==> src/rtl/q_stream_tx_pkg.sv <==
// Shared neuron-side definitions for the Q streaming transmitter:
// default widths and the transfer FSM state encoding.
package q_stream_tx_pkg;

  localparam int Q_ADDR_WIDTH_DEF = 10;
  localparam int Q_DATA_WIDTH_DEF = 2;
  localparam int WORD_WIDTH_DEF   = 32;

  typedef enum logic [1:0] {
    ST_IDLE   = 2'd0,
    ST_RUN    = 2'd1,
    ST_FINISH = 2'd2
  } state_t;

endpackage

==> src/rtl/q_stream_tx_if.sv <==
// Host-side word stream, transfer control and neuron Q write port of q_stream_tx.
interface q_stream_tx_if
  import q_stream_tx_pkg::*;
#(
  parameter int Q_ADDR_WIDTH = Q_ADDR_WIDTH_DEF,
  parameter int Q_DATA_WIDTH = Q_DATA_WIDTH_DEF,
  parameter int WORD_WIDTH   = WORD_WIDTH_DEF
);

  logic                    start;
  logic [Q_ADDR_WIDTH:0]   num_entries;
  logic [WORD_WIDTH-1:0]   word_in;
  logic                    word_valid;
  logic                    word_ready;
  logic                    wrQ;
  logic [Q_DATA_WIDTH-1:0] Q_in;
  logic                    busy;
  logic                    done;

  modport master (
    output start, num_entries, word_in, word_valid,
    input  word_ready, wrQ, Q_in, busy, done
  );

  modport slave (
    input  start, num_entries, word_in, word_valid,
    output word_ready, wrQ, Q_in, busy, done
  );

endinterface

==> src/rtl/q_word_unpacker.sv <==
// Splits host words into Q entries LSB-first: an active shift register that is
// drained one entry per emit, backed by a one-word prefetch holding register.
module q_word_unpacker
  import q_stream_tx_pkg::*;
#(
  parameter int Q_DATA_WIDTH = Q_DATA_WIDTH_DEF,
  parameter int WORD_WIDTH   = WORD_WIDTH_DEF
) (
  input  logic                    clk,
  input  logic                    reset_l,
  input  logic                    clr,
  input  logic                    emit_en,
  input  logic                    accept,
  input  logic [WORD_WIDTH-1:0]   word_in,
  output logic                    hold_free,
  output logic                    emit,
  output logic [Q_DATA_WIDTH-1:0] entry
);

  localparam int EPW   = WORD_WIDTH / Q_DATA_WIDTH;
  localparam int CNT_W = $clog2(EPW + 1);

  logic [WORD_WIDTH-1:0] act_q, act_d;
  logic [WORD_WIDTH-1:0] hold_q, hold_d;
  logic [CNT_W-1:0]      idx_q, idx_d;
  logic                  hold_vld_q, hold_vld_d;
  logic [WORD_WIDTH-1:0] src;
  logic [CNT_W-1:0]      src_cnt;
  logic                  act_empty;
  logic                  direct;

  // idx_q counts entries still waiting in the active register.
  assign act_empty = (idx_q == '0);

  // When the active word runs dry, the next entry comes from the holding
  // register, or straight from the bus so a fresh word emits with 1-cycle latency.
  always_comb begin
    src     = act_q;
    src_cnt = idx_q;
    if (act_empty) begin
      src     = hold_vld_q ? hold_q : word_in;
      src_cnt = CNT_W'(EPW);
    end
  end

  assign emit      = emit_en & (~act_empty | hold_vld_q | accept);
  assign direct    = emit & act_empty & ~hold_vld_q;
  assign hold_free = ~hold_vld_q | (emit_en & act_empty);
  assign entry     = src[Q_DATA_WIDTH-1:0];

  always_comb begin
    act_d      = act_q;
    idx_d      = idx_q;
    hold_d     = hold_q;
    hold_vld_d = hold_vld_q;
    if (clr) begin
      idx_d      = '0;
      hold_vld_d = 1'b0;
    end else begin
      if (emit) begin
        act_d = src >> Q_DATA_WIDTH;
        idx_d = src_cnt - CNT_W'(1);
      end
      if (accept && !direct) begin
        hold_d     = word_in;
        hold_vld_d = 1'b1;
      end else if (emit && act_empty) begin
        hold_vld_d = 1'b0;
      end
    end
  end

  always_ff @(posedge clk or negedge reset_l) begin
    if (!reset_l) begin
      act_q      <= '0;
      hold_q     <= '0;
      idx_q      <= '0;
      hold_vld_q <= 1'b0;
    end else begin
      act_q      <= act_d;
      hold_q     <= hold_d;
      idx_q      <= idx_d;
      hold_vld_q <= hold_vld_d;
    end
  end

endmodule

==> src/rtl/q_stream_tx.sv <==
// Streams packed host words into the neuron Q RAM as one registered wrQ/Q_in
// write per entry; FSM, entry and word counters live here.
module q_stream_tx
  import q_stream_tx_pkg::*;
#(
  parameter int Q_ADDR_WIDTH = Q_ADDR_WIDTH_DEF,
  parameter int Q_DATA_WIDTH = Q_DATA_WIDTH_DEF,
  parameter int WORD_WIDTH   = WORD_WIDTH_DEF
) (
  input  logic         clk,
  input  logic         reset_l,
  q_stream_tx_if.slave bus
);

  localparam int EPW = WORD_WIDTH / Q_DATA_WIDTH;
  localparam int CW  = Q_ADDR_WIDTH + 1;
  localparam logic [CW-1:0] MAX_N = CW'(1) << Q_ADDR_WIDTH;

  function automatic logic [CW-1:0] sat_entries(input logic [CW-1:0] n);
    return (n > MAX_N) ? MAX_N : n;
  endfunction

  // One extra bit keeps the ceil rounding from overflowing at MAX_N.
  function automatic logic [CW-1:0] words_for(input logic [CW-1:0] n);
    logic [CW:0] t;
    t = {1'b0, n} + (CW+1)'(EPW - 1);
    return CW'(t / (CW+1)'(EPW));
  endfunction

  state_t                  state_q, state_d;
  logic [CW-1:0]           rem_q, rem_d;
  logic [CW-1:0]           wleft_q, wleft_d;
  logic                    wrq_q, wrq_d;
  logic [Q_DATA_WIDTH-1:0] q_in_q, q_in_d;
  logic                    run;
  logic                    start_acc;
  logic                    accept;
  logic                    emit_en;
  logic                    emit;
  logic                    hold_free;
  logic [Q_DATA_WIDTH-1:0] entry;

  assign run       = (state_q == ST_RUN);
  assign start_acc = (state_q == ST_IDLE) && bus.start;
  assign emit_en   = run && (rem_q != '0);
  assign accept    = bus.word_ready && bus.word_valid;

  assign bus.word_ready = run && hold_free && (wleft_q != '0);
  assign bus.wrQ        = wrq_q;
  assign bus.Q_in       = q_in_q;
  assign bus.busy       = (state_q != ST_IDLE);
  assign bus.done       = (state_q == ST_FINISH);

  q_word_unpacker #(
    .Q_DATA_WIDTH(Q_DATA_WIDTH),
    .WORD_WIDTH  (WORD_WIDTH)
  ) u_unpack (
    .clk      (clk),
    .reset_l  (reset_l),
    .clr      (start_acc),
    .emit_en  (emit_en),
    .accept   (accept),
    .word_in  (bus.word_in),
    .hold_free(hold_free),
    .emit     (emit),
    .entry    (entry)
  );

  // RUN exits once rem_q hits zero, which is the cycle the last wrQ is visible,
  // so done follows that write by exactly one cycle.
  always_comb begin
    state_d = state_q;
    rem_d   = rem_q;
    wleft_d = wleft_q;
    wrq_d   = emit;
    q_in_d  = emit ? entry : q_in_q;
    unique case (state_q)
      ST_IDLE: begin
        if (bus.start) begin
          state_d = ST_RUN;
          rem_d   = sat_entries(bus.num_entries);
          wleft_d = words_for(sat_entries(bus.num_entries));
        end
      end
      ST_RUN: begin
        if (rem_q == '0) state_d = ST_FINISH;
        if (emit) rem_d = rem_q - CW'(1);
        if (accept) wleft_d = wleft_q - CW'(1);
      end
      ST_FINISH: state_d = ST_IDLE;
      default:   state_d = ST_IDLE;
    endcase
  end

  always_ff @(posedge clk or negedge reset_l) begin
    if (!reset_l) begin
      state_q <= ST_IDLE;
      rem_q   <= '0;
      wleft_q <= '0;
      wrq_q   <= 1'b0;
      q_in_q  <= '0;
    end else begin
      state_q <= state_d;
      rem_q   <= rem_d;
      wleft_q <= wleft_d;
      wrq_q   <= wrq_d;
      q_in_q  <= q_in_d;
    end
  end

endmodule

==> src/flat_wrapper.sv <==
// flat-port wrapper written by rule: the top's interface ports become plain ports
module q_stream_tx_flat import q_stream_tx_pkg::*;
#(
  parameter int Q_ADDR_WIDTH = Q_ADDR_WIDTH_DEF,
  parameter int Q_DATA_WIDTH = Q_DATA_WIDTH_DEF,
  parameter int WORD_WIDTH   = WORD_WIDTH_DEF
)
  (clk, reset_l, bus_start, bus_num_entries, bus_word_in, bus_word_valid, bus_word_ready, bus_wrQ, bus_Q_in, bus_busy, bus_done);
  q_stream_tx_if #(.Q_ADDR_WIDTH(Q_ADDR_WIDTH), .Q_DATA_WIDTH(Q_DATA_WIDTH), .WORD_WIDTH(WORD_WIDTH)) bus_i ();
  input  logic clk;
  input  logic reset_l;
  input wire logic [$bits(bus_i.start)-1:0] bus_start;
  input wire logic [$bits(bus_i.num_entries)-1:0] bus_num_entries;
  input wire logic [$bits(bus_i.word_in)-1:0] bus_word_in;
  input wire logic [$bits(bus_i.word_valid)-1:0] bus_word_valid;
  output wire logic [$bits(bus_i.word_ready)-1:0] bus_word_ready;
  output wire logic [$bits(bus_i.wrQ)-1:0] bus_wrQ;
  output wire logic [$bits(bus_i.Q_in)-1:0] bus_Q_in;
  output wire logic [$bits(bus_i.busy)-1:0] bus_busy;
  output wire logic [$bits(bus_i.done)-1:0] bus_done;
  assign bus_i.start = bus_start;
  assign bus_i.num_entries = bus_num_entries;
  assign bus_i.word_in = bus_word_in;
  assign bus_i.word_valid = bus_word_valid;
  assign bus_word_ready = bus_i.word_ready;
  assign bus_wrQ = bus_i.wrQ;
  assign bus_Q_in = bus_i.Q_in;
  assign bus_busy = bus_i.busy;
  assign bus_done = bus_i.done;
  q_stream_tx #(.Q_ADDR_WIDTH(Q_ADDR_WIDTH), .Q_DATA_WIDTH(Q_DATA_WIDTH), .WORD_WIDTH(WORD_WIDTH)) u_core (.clk(clk), .reset_l(reset_l), .bus(bus_i));
endmodule
==> config.mk <==
export PLATFORM = ihp-sg13g2
export DESIGN_NAME = q_stream_tx_flat
export DESIGN_NICKNAME = d
export VERILOG_FILES = /design/src/rtl/q_stream_tx_pkg.sv /design/src/rtl/q_stream_tx_if.sv /design/src/rtl/q_word_unpacker.sv /design/src/rtl/q_stream_tx.sv /design/src/flat_wrapper.sv
export SDC_FILE = /design/constraint.sdc
export NUM_CORES = 1
export LEC_CHECK = 0
export BUFFER_PORTS_ARGS = -buffer_cell sg13g2_buf_2
export CORE_MARGIN = 22
export CORE_UTILIZATION = 55
export DETAILED_ROUTE_END_ITERATION = 12
export GPL_TIMING_DRIVEN = 0
export HOLD_SLACK_MARGIN = 0.02
export PLACE_DENSITY = 0.77
export SETUP_SLACK_MARGIN = 0.4
export SLEW_MARGIN = 20
export SYNTH_ARGS = -nofsm -noshare
export SYNTH_HDL_FRONTEND = slang
export SYNTH_SLANG_ARGS = --single-unit
==> constraint.sdc <==
create_clock -name clk -period 1.75 [get_ports clk]
set_input_delay 0.2625 -clock clk [delete_from_list [all_inputs] [get_ports clk]]
set_output_delay 0.2625 -clock clk [all_outputs]
set_load 0.01 [all_outputs]
==> impl_metrics.json, run 1 <==
{
  "synth_top_area_cell": "dfrbpq_1",
  "clock_latency_ps": 340,
  "start_kind": "flop",
  "synth_seq_cells": 95,
  "vias": 4681,
  "yosys_warnings": 1,
  "power.total_mw": 9.96,
  "die_area_um2": 30300,
  "crit_fanout": 4,
  "rsz0062_at_grt": "true",
  "rows": 34,
  "die_h_um": 174,
  "wl_per_cell_um": 28.5,
  "mostFrequentLayoutCells": "92 x buf_1, 85 x dfrbpq_1, 75 x a21oi_1, 67 x buf_2, 65 x mux2_1",
  "yosys.area.top_type_share_pct": 49.9,
  "route.detailed.drc": 0,
  "syn_inst": 536,
  "hold_viol_final": 0,
  "drive_gt1_share_pct": 21.1,
  "worstSetupPathType": "flop to flop",
  "grt_usage_pct": 8.71,
  "gp_congestion": 0.516,
  "grt_overflow_total": 0,
  "clk_pin_slew_ps": 40,
  "drv_cap": 0,
  "first_iter_violations": 279,
  "area_growth_syn_to_layout_pct": 26.1,
  "finalCritPeriodShare_pct": 86.3,
  "worstPathArrival_ps": 1720,
  "cp_data_required_time_ps": 1960,
  "cts_htree_levels": 4,
  "grt_pass1_wl_mm": 31.0,
  "final_common_cell": "buf_1",
  "antenna_found_initial": 0,
  "top_level_ports": 53,
  "antenna_cells": 0,
  "slew_viol_final": 0,
  "p_leak_nw": 412,
  "synthTopCellsByArea": "dfrbpq_1 50%, mux2_1 13%, a21oi_1 7.5%, and2_1 4.4%, nor2_1 4.2%",
  "first_pass_iters": 4,
  "numCtsBuffers": 17,
  "synth_area_um2": 9320,
  "start_util_pct": 55.8,
  "dp_hpwl_mm": 13.9,
  "dp_slack_ps": -106,
  "relSlewSlack_pct": 90.0,
  "grt_max_degree": 17,
  "hp-class": "input port to flop",
  "p_per_area_nw_per_um2": 848,
  "routed_via_density": 6.57,
  "outcome": "finished with violations",
  "syn_avg_cell_area_um2": 17.4,
  "fin_crit_ps": 1510,
  "syn_nets": 583,
  "core-area_um2": 16700,
  "fmax_mhz": 662,
  "taps": 0,
  "cts_buffer_depth": 2,
  "cts_sinks": 95,
  "vdd_ir_drop_max_uv": 8050,
  "violations": "max-fanout violations",
  "grt_pass1_vias": 4796,
  "yosysSeqAreaShare_pct": 49.9,
  "placement.io_buffers": 52,
  "end_kind": "flop",
  "fin_skew_ps": 9.85,
  "nets": 760,
  "finalWirelength_mm": 20.3,
  "setup_ws_ps": 239,
  "drv_fanout": 1,
  "cts_root_buffer": "buf_4",
  "ctsHoldBuffers": 0,
  "ys_types": 33,
  "die_w_um": 174,
  "cts_tree": "done",
  "ant_nets": 0,
  "worstMarginPinSlew_ps": 250,
  "setup_violations": 0
}
-- sequential cells by signal (all words and copies together), names as in the netlist --
register                    count
u_core.rem_q                   11
u_core.bus.Q_in                 2
u_core.state_q                  2
u_core.bus.wrQ                  1
u_core.u_unpack.hold_vld_q      1
u_core.u_unpack.act_q          30
u_core.wleft_q                 11
u_core.u_unpack.idx_q           5
u_core.u_unpack.hold_q         32
-- cells in the mapped netlist --
| master | count |
|---|---|
| buf_4 | 3 |
| nand2b_1 | 7 |
| a22oi_1 | 16 |
| inv_1 | 15 |
| o21ai_1 | 26 |
| a21oi_2 | 1 |
| xnor2_1 | 4 |
| buf_8 | 5 |
| and2_1 | 45 |
| nor2b_1 | 4 |
| xor2_1 | 1 |
| nor4_1 | 4 |
| or3_1 | 3 |
| a21oi_1 | 77 |
| nand4_1 | 10 |
| and4_1 | 2 |
| nor2_2 | 1 |
| and3_1 | 2 |
| buf_1 | 31 |
| nor2_1 | 54 |
| mux2_1 | 65 |
| or2_1 | 4 |
| a21o_1 | 7 |
| nand2_1 | 15 |
| buf_2 | 2 |
| nand3b_1 | 3 |
| dfrbpq_1 | 95 |
| or4_1 | 1 |
| nor3_1 | 10 |
| a221oi_1 | 4 |
| nor4_2 | 3 |
| or4_2 | 1 |
| nand3_1 | 15 |
-- per-stage QoR --
| step | util [%] | cells | instance area, um^2 | hold slack [ps] | setup TNS, ps |
|---|---|---|---|---|---|
| 2_1_floorplan | - | 536 | 9370 | 258 | 0 |
| 3_3_place_gp | 58.9 | 588 | 9840 | 268 | 0 |
| 3_5_place_dp | 60.9 | 634 | 10200 | 285 | -3570 |
| 4_1_cts | 68.0 | 690 | 11400 | 110 | 0 |
| 5_1_grt | 70.3 | 712 | 11800 | 92.6 | 0 |
| 6_report | 70.3 | 712 | 11800 | 124 | 0 |
-- worst paths after layout --
kind	from	end	slack (ps)	cells past startpoint
worst max-delay path	u_core.wleft_q[0]	u_core.u_unpack.idx_q[2]	240	11
worst min-delay path	bus_word_in[22]	u_core.u_unpack.hold_q[22]	120	2
worst max register to register	u_core.wleft_q[0]	u_core.u_unpack.idx_q[2]	240	11
worst min register to register	u_core.u_unpack.act_q[28]	u_core.u_unpack.act_q[28]	290	2
max in group asynchronous	reset_l	u_core.u_unpack.act_q[14]	770	5
min in group asynchronous	reset_l	u_core.u_unpack.hold_q[16]	420	3
-- worst max-delay path, cell delays in order (launching register included) --
cell	delay, ps
dfrbpq_1	180
buf_8	70
nor4_2	160
buf_2	130
nand4_1	120
buf_4	120
a221oi_1	150
buf_2	150
buf_1	80
buf_2	70
o21ai_1	70
nand3b_1	70
-- final cells by class --
class,instances,area [um^2]
fillers,714,4960
flip-flops and latches,95,4670
multi-input cells,385,4240
repair buffers,158,1800
plain buffers,41,557
clock buffers,17,392
inverters,15,81.6
clock inverters,1,5.44
-- logic make-up after synthesis --
kind of cell,synth area share [%]
xor+xnor,0.778
mux,12.6
buf+inv,5.22
simple gates,17.8
compound gates,13.6
flops,49.9
-- per-layer routing --
metal	track usage [%]	vias up	routed length, um
Metal5	0	-	26
Metal4	0.596	6	1340
Metal1	-	2320	-
Metal3	13.5	216	8530
Metal2	21.8	2139	10400
-- power breakdown --
part	switching (mW)	total, mW	internal (mW)
clock network	0.545	1.24	0.691
registers	0.374	4.69	4.31
logic	1.73	4.04	2.31
-- repair_timing --
action	in CTS	in global routing
gates resized for setup	67	38
pin swaps	15	21
gates cloned	0	0
setup buffers	38	22
setup endpoints to repair	93	93
Note: power is estimated with default switching activity, not from simulation.
==> run 2, diff against run 1 <==
--- a/config.mk
+++ b/config.mk
@@ -6,7 +6,7 @@
 export NUM_CORES = 1
 export LEC_CHECK = 0
 export BUFFER_PORTS_ARGS = -buffer_cell sg13g2_buf_2
-export CORE_MARGIN = 22
+export CORE_MARGIN = 24
 export CORE_UTILIZATION = 55
 export DETAILED_ROUTE_END_ITERATION = 12
 export GPL_TIMING_DRIVEN = 0
==> run 2 against run 1 <==
  * The run still ends with max-fanout violations unresolved
  * Cell count decreased by 0.28%
  * Power increased by 0.17%
  * Register-to-register slack got worse by 50 ps
  * Design area decreased by 0.49%
  * Combinational power about the same
  * Critical path depth increased by 1
  * Wire length increased by 0.58%
==> impl_metrics.json, run 2 (same netlist as run 1, synthesis figures left out) <==
{
  "outcome": "finished with violations",
  "violations": "max-fanout violations",
  "core-area_um2": 16200,
  "grt_overflow_total": 0,
  "internal-power_mw": 7.30,
  "taps": 0,
  "worstPathArrival_ps": 1780,
  "cts_sinks": 95,
  "dp_hpwl_mm": 13.9,
  "routed_via_density": 6.66,
  "pwr-share-seq_pct": 47.2,
  "cts_buffer_depth": 2,
  "die_w_um": 178,
  "fin_skew_ps": 5.91,
  "grt_pass1_vias": 4735,
  "ant_nets": 0,
  "cts_htree_levels": 4,
  "hold_viol_final": 0,
  "wl_per_cell_um": 28.7,
  "drv_fanout": 1,
  "vdd_ir_drop_max_uv": 9700,
  "die_h_um": 178,
  "slew_viol_final": 0,
  "nets": 758,
  "cts_root_buffer": "buf_4",
  "cts_tree": "done",
  "final_cell_count_no_fill": 710,
  "grt_pass1_wl_mm": 31.5,
  "antenna_found_initial": 0,
  "grt_usage_pct": 8.67,
  "antenna_cells": 0,
  "multiInputGateArea_um2": 4220,
  "rsz0062_at_grt": "true",
  "power_switching_share_pct": 26.9,
  "fin_crit_ps": 1560,
  "final_common_cell": "buf_1",
  "power.total_mw": 9.98,
  "p_switching_mw": 2.68,
  "cp_data_required_time_ps": 1970,
  "setup_violations": 0,
  "rows": 33,
  "reg.largest.list": "u_core.u_unpack.hold_q x32, u_core.u_unpack.act_q x30",
  "route.detailed.drc": 0,
  "fill_cells": 674,
  "worstSetupPathType": "flop to flop",
  "fin_area_um2": 11700,
  "area_growth_syn_to_layout_pct": 25.4,
  "grt_max_degree": 17,
  "numCtsBuffers": 17,
  "seq_area_um2": 4670,
  "first_pass_iters": 4,
  "finalWirelength_mm": 20.4,
  "first_iter_violations": 301,
  "drv_cap": 0,
  "largest-register": "u_core.u_unpack.hold_q",
  "vias": 4732,
  "drive_gt1_share_pct": 20.4,
  "start_kind": "flop",
  "finalCritPeriodShare_pct": 89.1,
  "p_per_area_nw_per_um2": 853,
  "gp_congestion": 0.494,
  "p_leak_nw": 386,
  "placed_area_um2": 10200,
  "clock_latency_ps": 350,
  "largest_reg_flops": 32,
  "fmax_mhz": 641,
  "dp_cells": 633,
  "crit_fanout": 8,
  "p_comb_share_pct": 40.4,
  "holdWs_ps": 117,
  "relSlewSlack_pct": 89.6,
  "die_area_um2": 31800,
  "top_level_ports": 53,
  "placement.io_buffers": 52,
  "p_clk_share_pct": 12.4,
  "start_util_pct": 57.5,
  "worstMarginPinSlew_ps": 260,
  "hp-class": "input port to flop",
  "mostFrequentLayoutCells": "93 x buf_1, 84 x dfrbpq_1, 76 x a21oi_1, 66 x buf_2, 65 x mux2_1",
  "clk_pin_slew_ps": 40,
  "end_kind": "flop"
}
## run 2: cell types whose count changed in the layout (fill, tap and decap cells not counted), sizes merged
cell	before	now
buf	216	214
## run 2: stage by stage
step	setup TNS [ps]	utilization [%]	setup slack [ps]
4_1_cts	0	70.2	185
5_1_grt	0	72.1	110
2_1_floorplan	0	-	373
6_report	0	72.1	191
3_3_place_gp	0	60.7	67.1
3_5_place_dp	-4020	62.7	-114
## run 2: final cells by class
| cell class | instances | area share [%] |
|---|---|---|
| Sequential cell | 95 | 40.0 |
| Clock buffer | 17 | 3.35 |
| Clock inverter | 1 | 0.0465 |
| Timing Repair Buffer | 156 | 15.0 |
| Buffer | 41 | 4.89 |
| Multi-Input combinational cell | 385 | 36.1 |
| Inverter | 15 | 0.698 |
## run 2: power by group through the flow
stage               logic [mW]  registers, mW  clock network [mW]
global route              4.35           4.78                1.32
finish                    4.03           4.71                1.24
CTS                       3.74           4.68                1.24
floorplan                 2.35           4.58                   0
global placement          2.88           4.66                   0
detailed placement        3.07           4.70                   0
## run 2: critical path, stage by stage, from the launching register on
cell	delay, ps
dfrbpq_2	190
buf_8	70
nor4_2	190
buf_2	140
nand4_1	100
buf_2	120
a21oi_2	100
nor2_2	60
buf_8	90
buf_8	80
buf_16	70
buf_16	80
mux2_1	140
## run 2: timing repair
action | CTS | global route
gates resized for setup | 70 | 25
pin swaps | 14 | 19
setup buffers | 30 | 29
hold buffers | 0 | 0
endpoints found under the setup margin | 93 | 94
## run 2: routing by layer
metal	part of all wire, %	wire length [um]	up-vias	track usage (%)
Metal5	0	0	-	0
Metal4	5.1	1040	0	0.442
Metal3	43	8720	173	13.4
Metal2	52	10600	2241	21.9
Metal1	-	-	2318	-
## run 2: path summary, 6_finish.rpt
kind                                    startpoint                    endpoint  slack (ps)  depth (start not counted)
worst max-delay path             u_core.wleft_q[0]   u_core.u_unpack.act_q[16]         190                         12
worst min-delay path               bus_word_in[22]  u_core.u_unpack.hold_q[22]         120                          2
worst max register to register   u_core.wleft_q[0]   u_core.u_unpack.act_q[16]         190                         12
worst min register to register  u_core.wleft_q[10]          u_core.wleft_q[10]         280                          2
max in group asynchronous                  reset_l  u_core.u_unpack.hold_q[18]         730                          5
min in group asynchronous                  reset_l           u_core.state_q[1]         290                          2
==> run 3, diff against run 2 <==
--- a/config.mk
+++ b/config.mk
@@ -5,13 +5,13 @@
 export SDC_FILE = /design/constraint.sdc
 export NUM_CORES = 1
 export LEC_CHECK = 0
-export BUFFER_PORTS_ARGS = -buffer_cell sg13g2_buf_2
 export CORE_MARGIN = 24
 export CORE_UTILIZATION = 55
 export DETAILED_ROUTE_END_ITERATION = 12
+export DONT_BUFFER_PORTS = 1
 export GPL_TIMING_DRIVEN = 0
 export HOLD_SLACK_MARGIN = 0.02
-export PLACE_DENSITY = 0.77
+export PLACE_DENSITY = 0.73
 export SETUP_SLACK_MARGIN = 0.4
 export SLEW_MARGIN = 20
 export SYNTH_ARGS = -nofsm -noshare
==> run 3 against run 2 <==
  * The flow still finishes with violations (max-fanout violations)
  * Highest routed layer is now Metal5
  * Clock power about the same
  * Combinational power is 5% lower
  * Utilization fell by 3.5 points
  * Die area did not move
  * Non-clock buffer count is 80 lower
==> impl_metrics.json, run 3 (same netlist as run 1, synthesis figures left out) <==
{
  "fin_skew_ps": 4.07,
  "drv_fanout": 1,
  "cts_sinks": 95,
  "start_kind": "flop",
  "taps": 0,
  "fin_area_um2": 11100,
  "power.total_mw": 9.76,
  "dp_cells": 565,
  "internal-power_mw": 7.23,
  "tns_ps": 0,
  "cts_buffer_depth": 2,
  "multiInputGateArea_um2": 4260,
  "drive_gt1_share_pct": 15.2,
  "pwr-share-seq_pct": 48.2,
  "rows": 33,
  "area_growth_syn_to_layout_pct": 19.3,
  "gp_congestion": 0.501,
  "relSlewSlack_pct": 90.7,
  "core-area_um2": 16200,
  "placement.io_buffers": 0,
  "wl_per_cell_um": 29.9,
  "worstMarginPinSlew_ps": 233,
  "slowest_delay_ps": 230,
  "nets": 678,
  "finalCritPeriodShare_pct": 87.8,
  "placed_area_um2": 9580,
  "worstSetupPathType": "flop to flop",
  "die_area_um2": 31800,
  "p_switching_mw": 2.53,
  "clk_pin_slew_ps": 40,
  "die_h_um": 178,
  "fmax_mhz": 651,
  "violations": "max-fanout violations",
  "cts_tree": "done",
  "p_clk_share_pct": 12.6,
  "cts_root_buffer": "buf_4",
  "hp-class": "input port to asynchronous set/reset pin",
  "reg.largest.list": "u_core.u_unpack.hold_q x32, u_core.u_unpack.act_q x30",
  "largest_reg_flops": 32,
  "route.detailed.drc": 0,
  "final_cell_count_no_fill": 630,
  "routed_via_density": 6.77,
  "top_level_ports": 53,
  "cts_htree_levels": 4,
  "hold_viol_final": 0,
  "numCtsBuffers": 17,
  "mostFrequentLayoutCells": "92 x dfrbpq_1, 71 x a21oi_1, 65 x mux2_1, 61 x buf_1, 49 x nor2_1",
  "grt_pass1_vias": 4363,
  "antenna_cells": 0,
  "fin_crit_ps": 1540,
  "drv_cap": 0,
  "slowest_stage": "nor4_2",
  "grt_overflow_total": 0,
  "vdd_ir_drop_max_uv": 6240,
  "setup_violations": 0,
  "finalWirelength_mm": 18.9,
  "grt_max_degree": 96,
  "p_per_area_nw_per_um2": 877,
  "fill_cells": 699,
  "dp_hpwl_mm": 13.0,
  "largest-register": "u_core.u_unpack.hold_q",
  "end_kind": "flop",
  "start_util_pct": 57.5,
  "die_w_um": 178,
  "grt_usage_pct": 7.97,
  "crit_fanout": 8,
  "p_leak_nw": 414,
  "outcome": "finished with violations",
  "slew_viol_final": 0,
  "first_pass_iters": 4,
  "vias": 4262,
  "cp_data_required_time_ps": 1960,
  "p_comb_share_pct": 39.3,
  "worstPathCellList": "buf_8 -> nor4_2 -> nand4_1 -> and4_1 -> buf_8 -> o21ai_1 -> buf_4 -> buf_8 -> buf_16 -> mux2_1",
  "antenna_found_initial": 0,
  "first_iter_violations": 205,
  "crit_top_cell": "buf_8",
  "rsz0062_at_grt": "true",
  "seq_area_um2": 4660,
  "grt_pass1_wl_mm": 28.9,
  "worstPathArrival_ps": 1750,
  "final_common_cell": "dfrbpq_1",
  "ant_nets": 0,
  "power_switching_share_pct": 25.9,
  "clock_latency_ps": 330
}
## run 3: power groups by stage
stage | combinational, mW | clock [mW] | sequential (mW)
after global routing | 4.15 | 1.33 | 4.77
after detailed placement | 2.96 | 0 | 4.71
after CTS | 3.60 | 1.25 | 4.68
after floorplan | 2.35 | 0 | 4.58
final | 3.83 | 1.23 | 4.70
after global placement | 2.77 | 0 | 4.67
## run 3: critical path: cells and delay by family, from the launching register on
| family | cells | cell delay, ps |
|---|---|---|
| muxes | 1 | 150 |
| buffers and inverters | 5 | 490 |
| DFF | 1 | 180 |
| and+or+nand+nor | 3 | 550 |
| AOI/OAI and AO/OA | 1 | 50 |
## run 3: worst paths after layout
path,depth (start not counted),start,slack [ps],end
setup / recovery,10,u_core.rem_q[0],210,u_core.u_unpack.hold_q[8]
hold / removal,0,reset_l,40,u_core.u_unpack.act_q[6]
setup reg to reg,10,u_core.rem_q[0],210,u_core.u_unpack.hold_q[8]
hold reg to reg,2,u_core.wleft_q[10],300,u_core.wleft_q[10]
max in group asynchronous,0,reset_l,1630,u_core.state_q[1]
min in group clk,1,bus_word_in[17],60,u_core.u_unpack.hold_q[17]
## run 3: repair_timing
| action | CTS | global route |
|---|---|---|
| setup endpoints to repair | 93 | 92 |
| gates resized for setup | 66 | 32 |
| hold endpoints to repair | 1 | 0 |
| setup buffers | 32 | 14 |
| pin swaps | 14 | 10 |
| hold buffers | 1 | 0 |
## run 3: area by class of cell
type,count,share of cell area (%)
inverters,15,0.734
plain buffers,41,5.35
clock buffers,17,3.52
clock inverters,1,0.0489
repair buffers,76,10.2
multi-input cells,385,38.3
flip-flops and latches,95,41.9
## run 3: layer usage
| metal | vias up | track usage (%) | wire [um] |
|---|---|---|---|
| Metal1 | 2145 | - | - |
| Metal2 | 1989 | 20.3 | 9860 |
| Metal3 | 122 | 12.3 | 8270 |
| Metal4 | 6 | 0.228 | 654 |
| Metal5 | - | 0 | 64 |
## run 3: metrics by stage
step                hold slack [ps]  utilization [%]  setup WS, ps
floorplan                       258                -           373
global placement                269             57.8          83.7
detailed placement              289             59.1          -113
CTS                            41.8             66.6           249
global route                   22.1             68.6           143
finish                         39.5             68.6           214
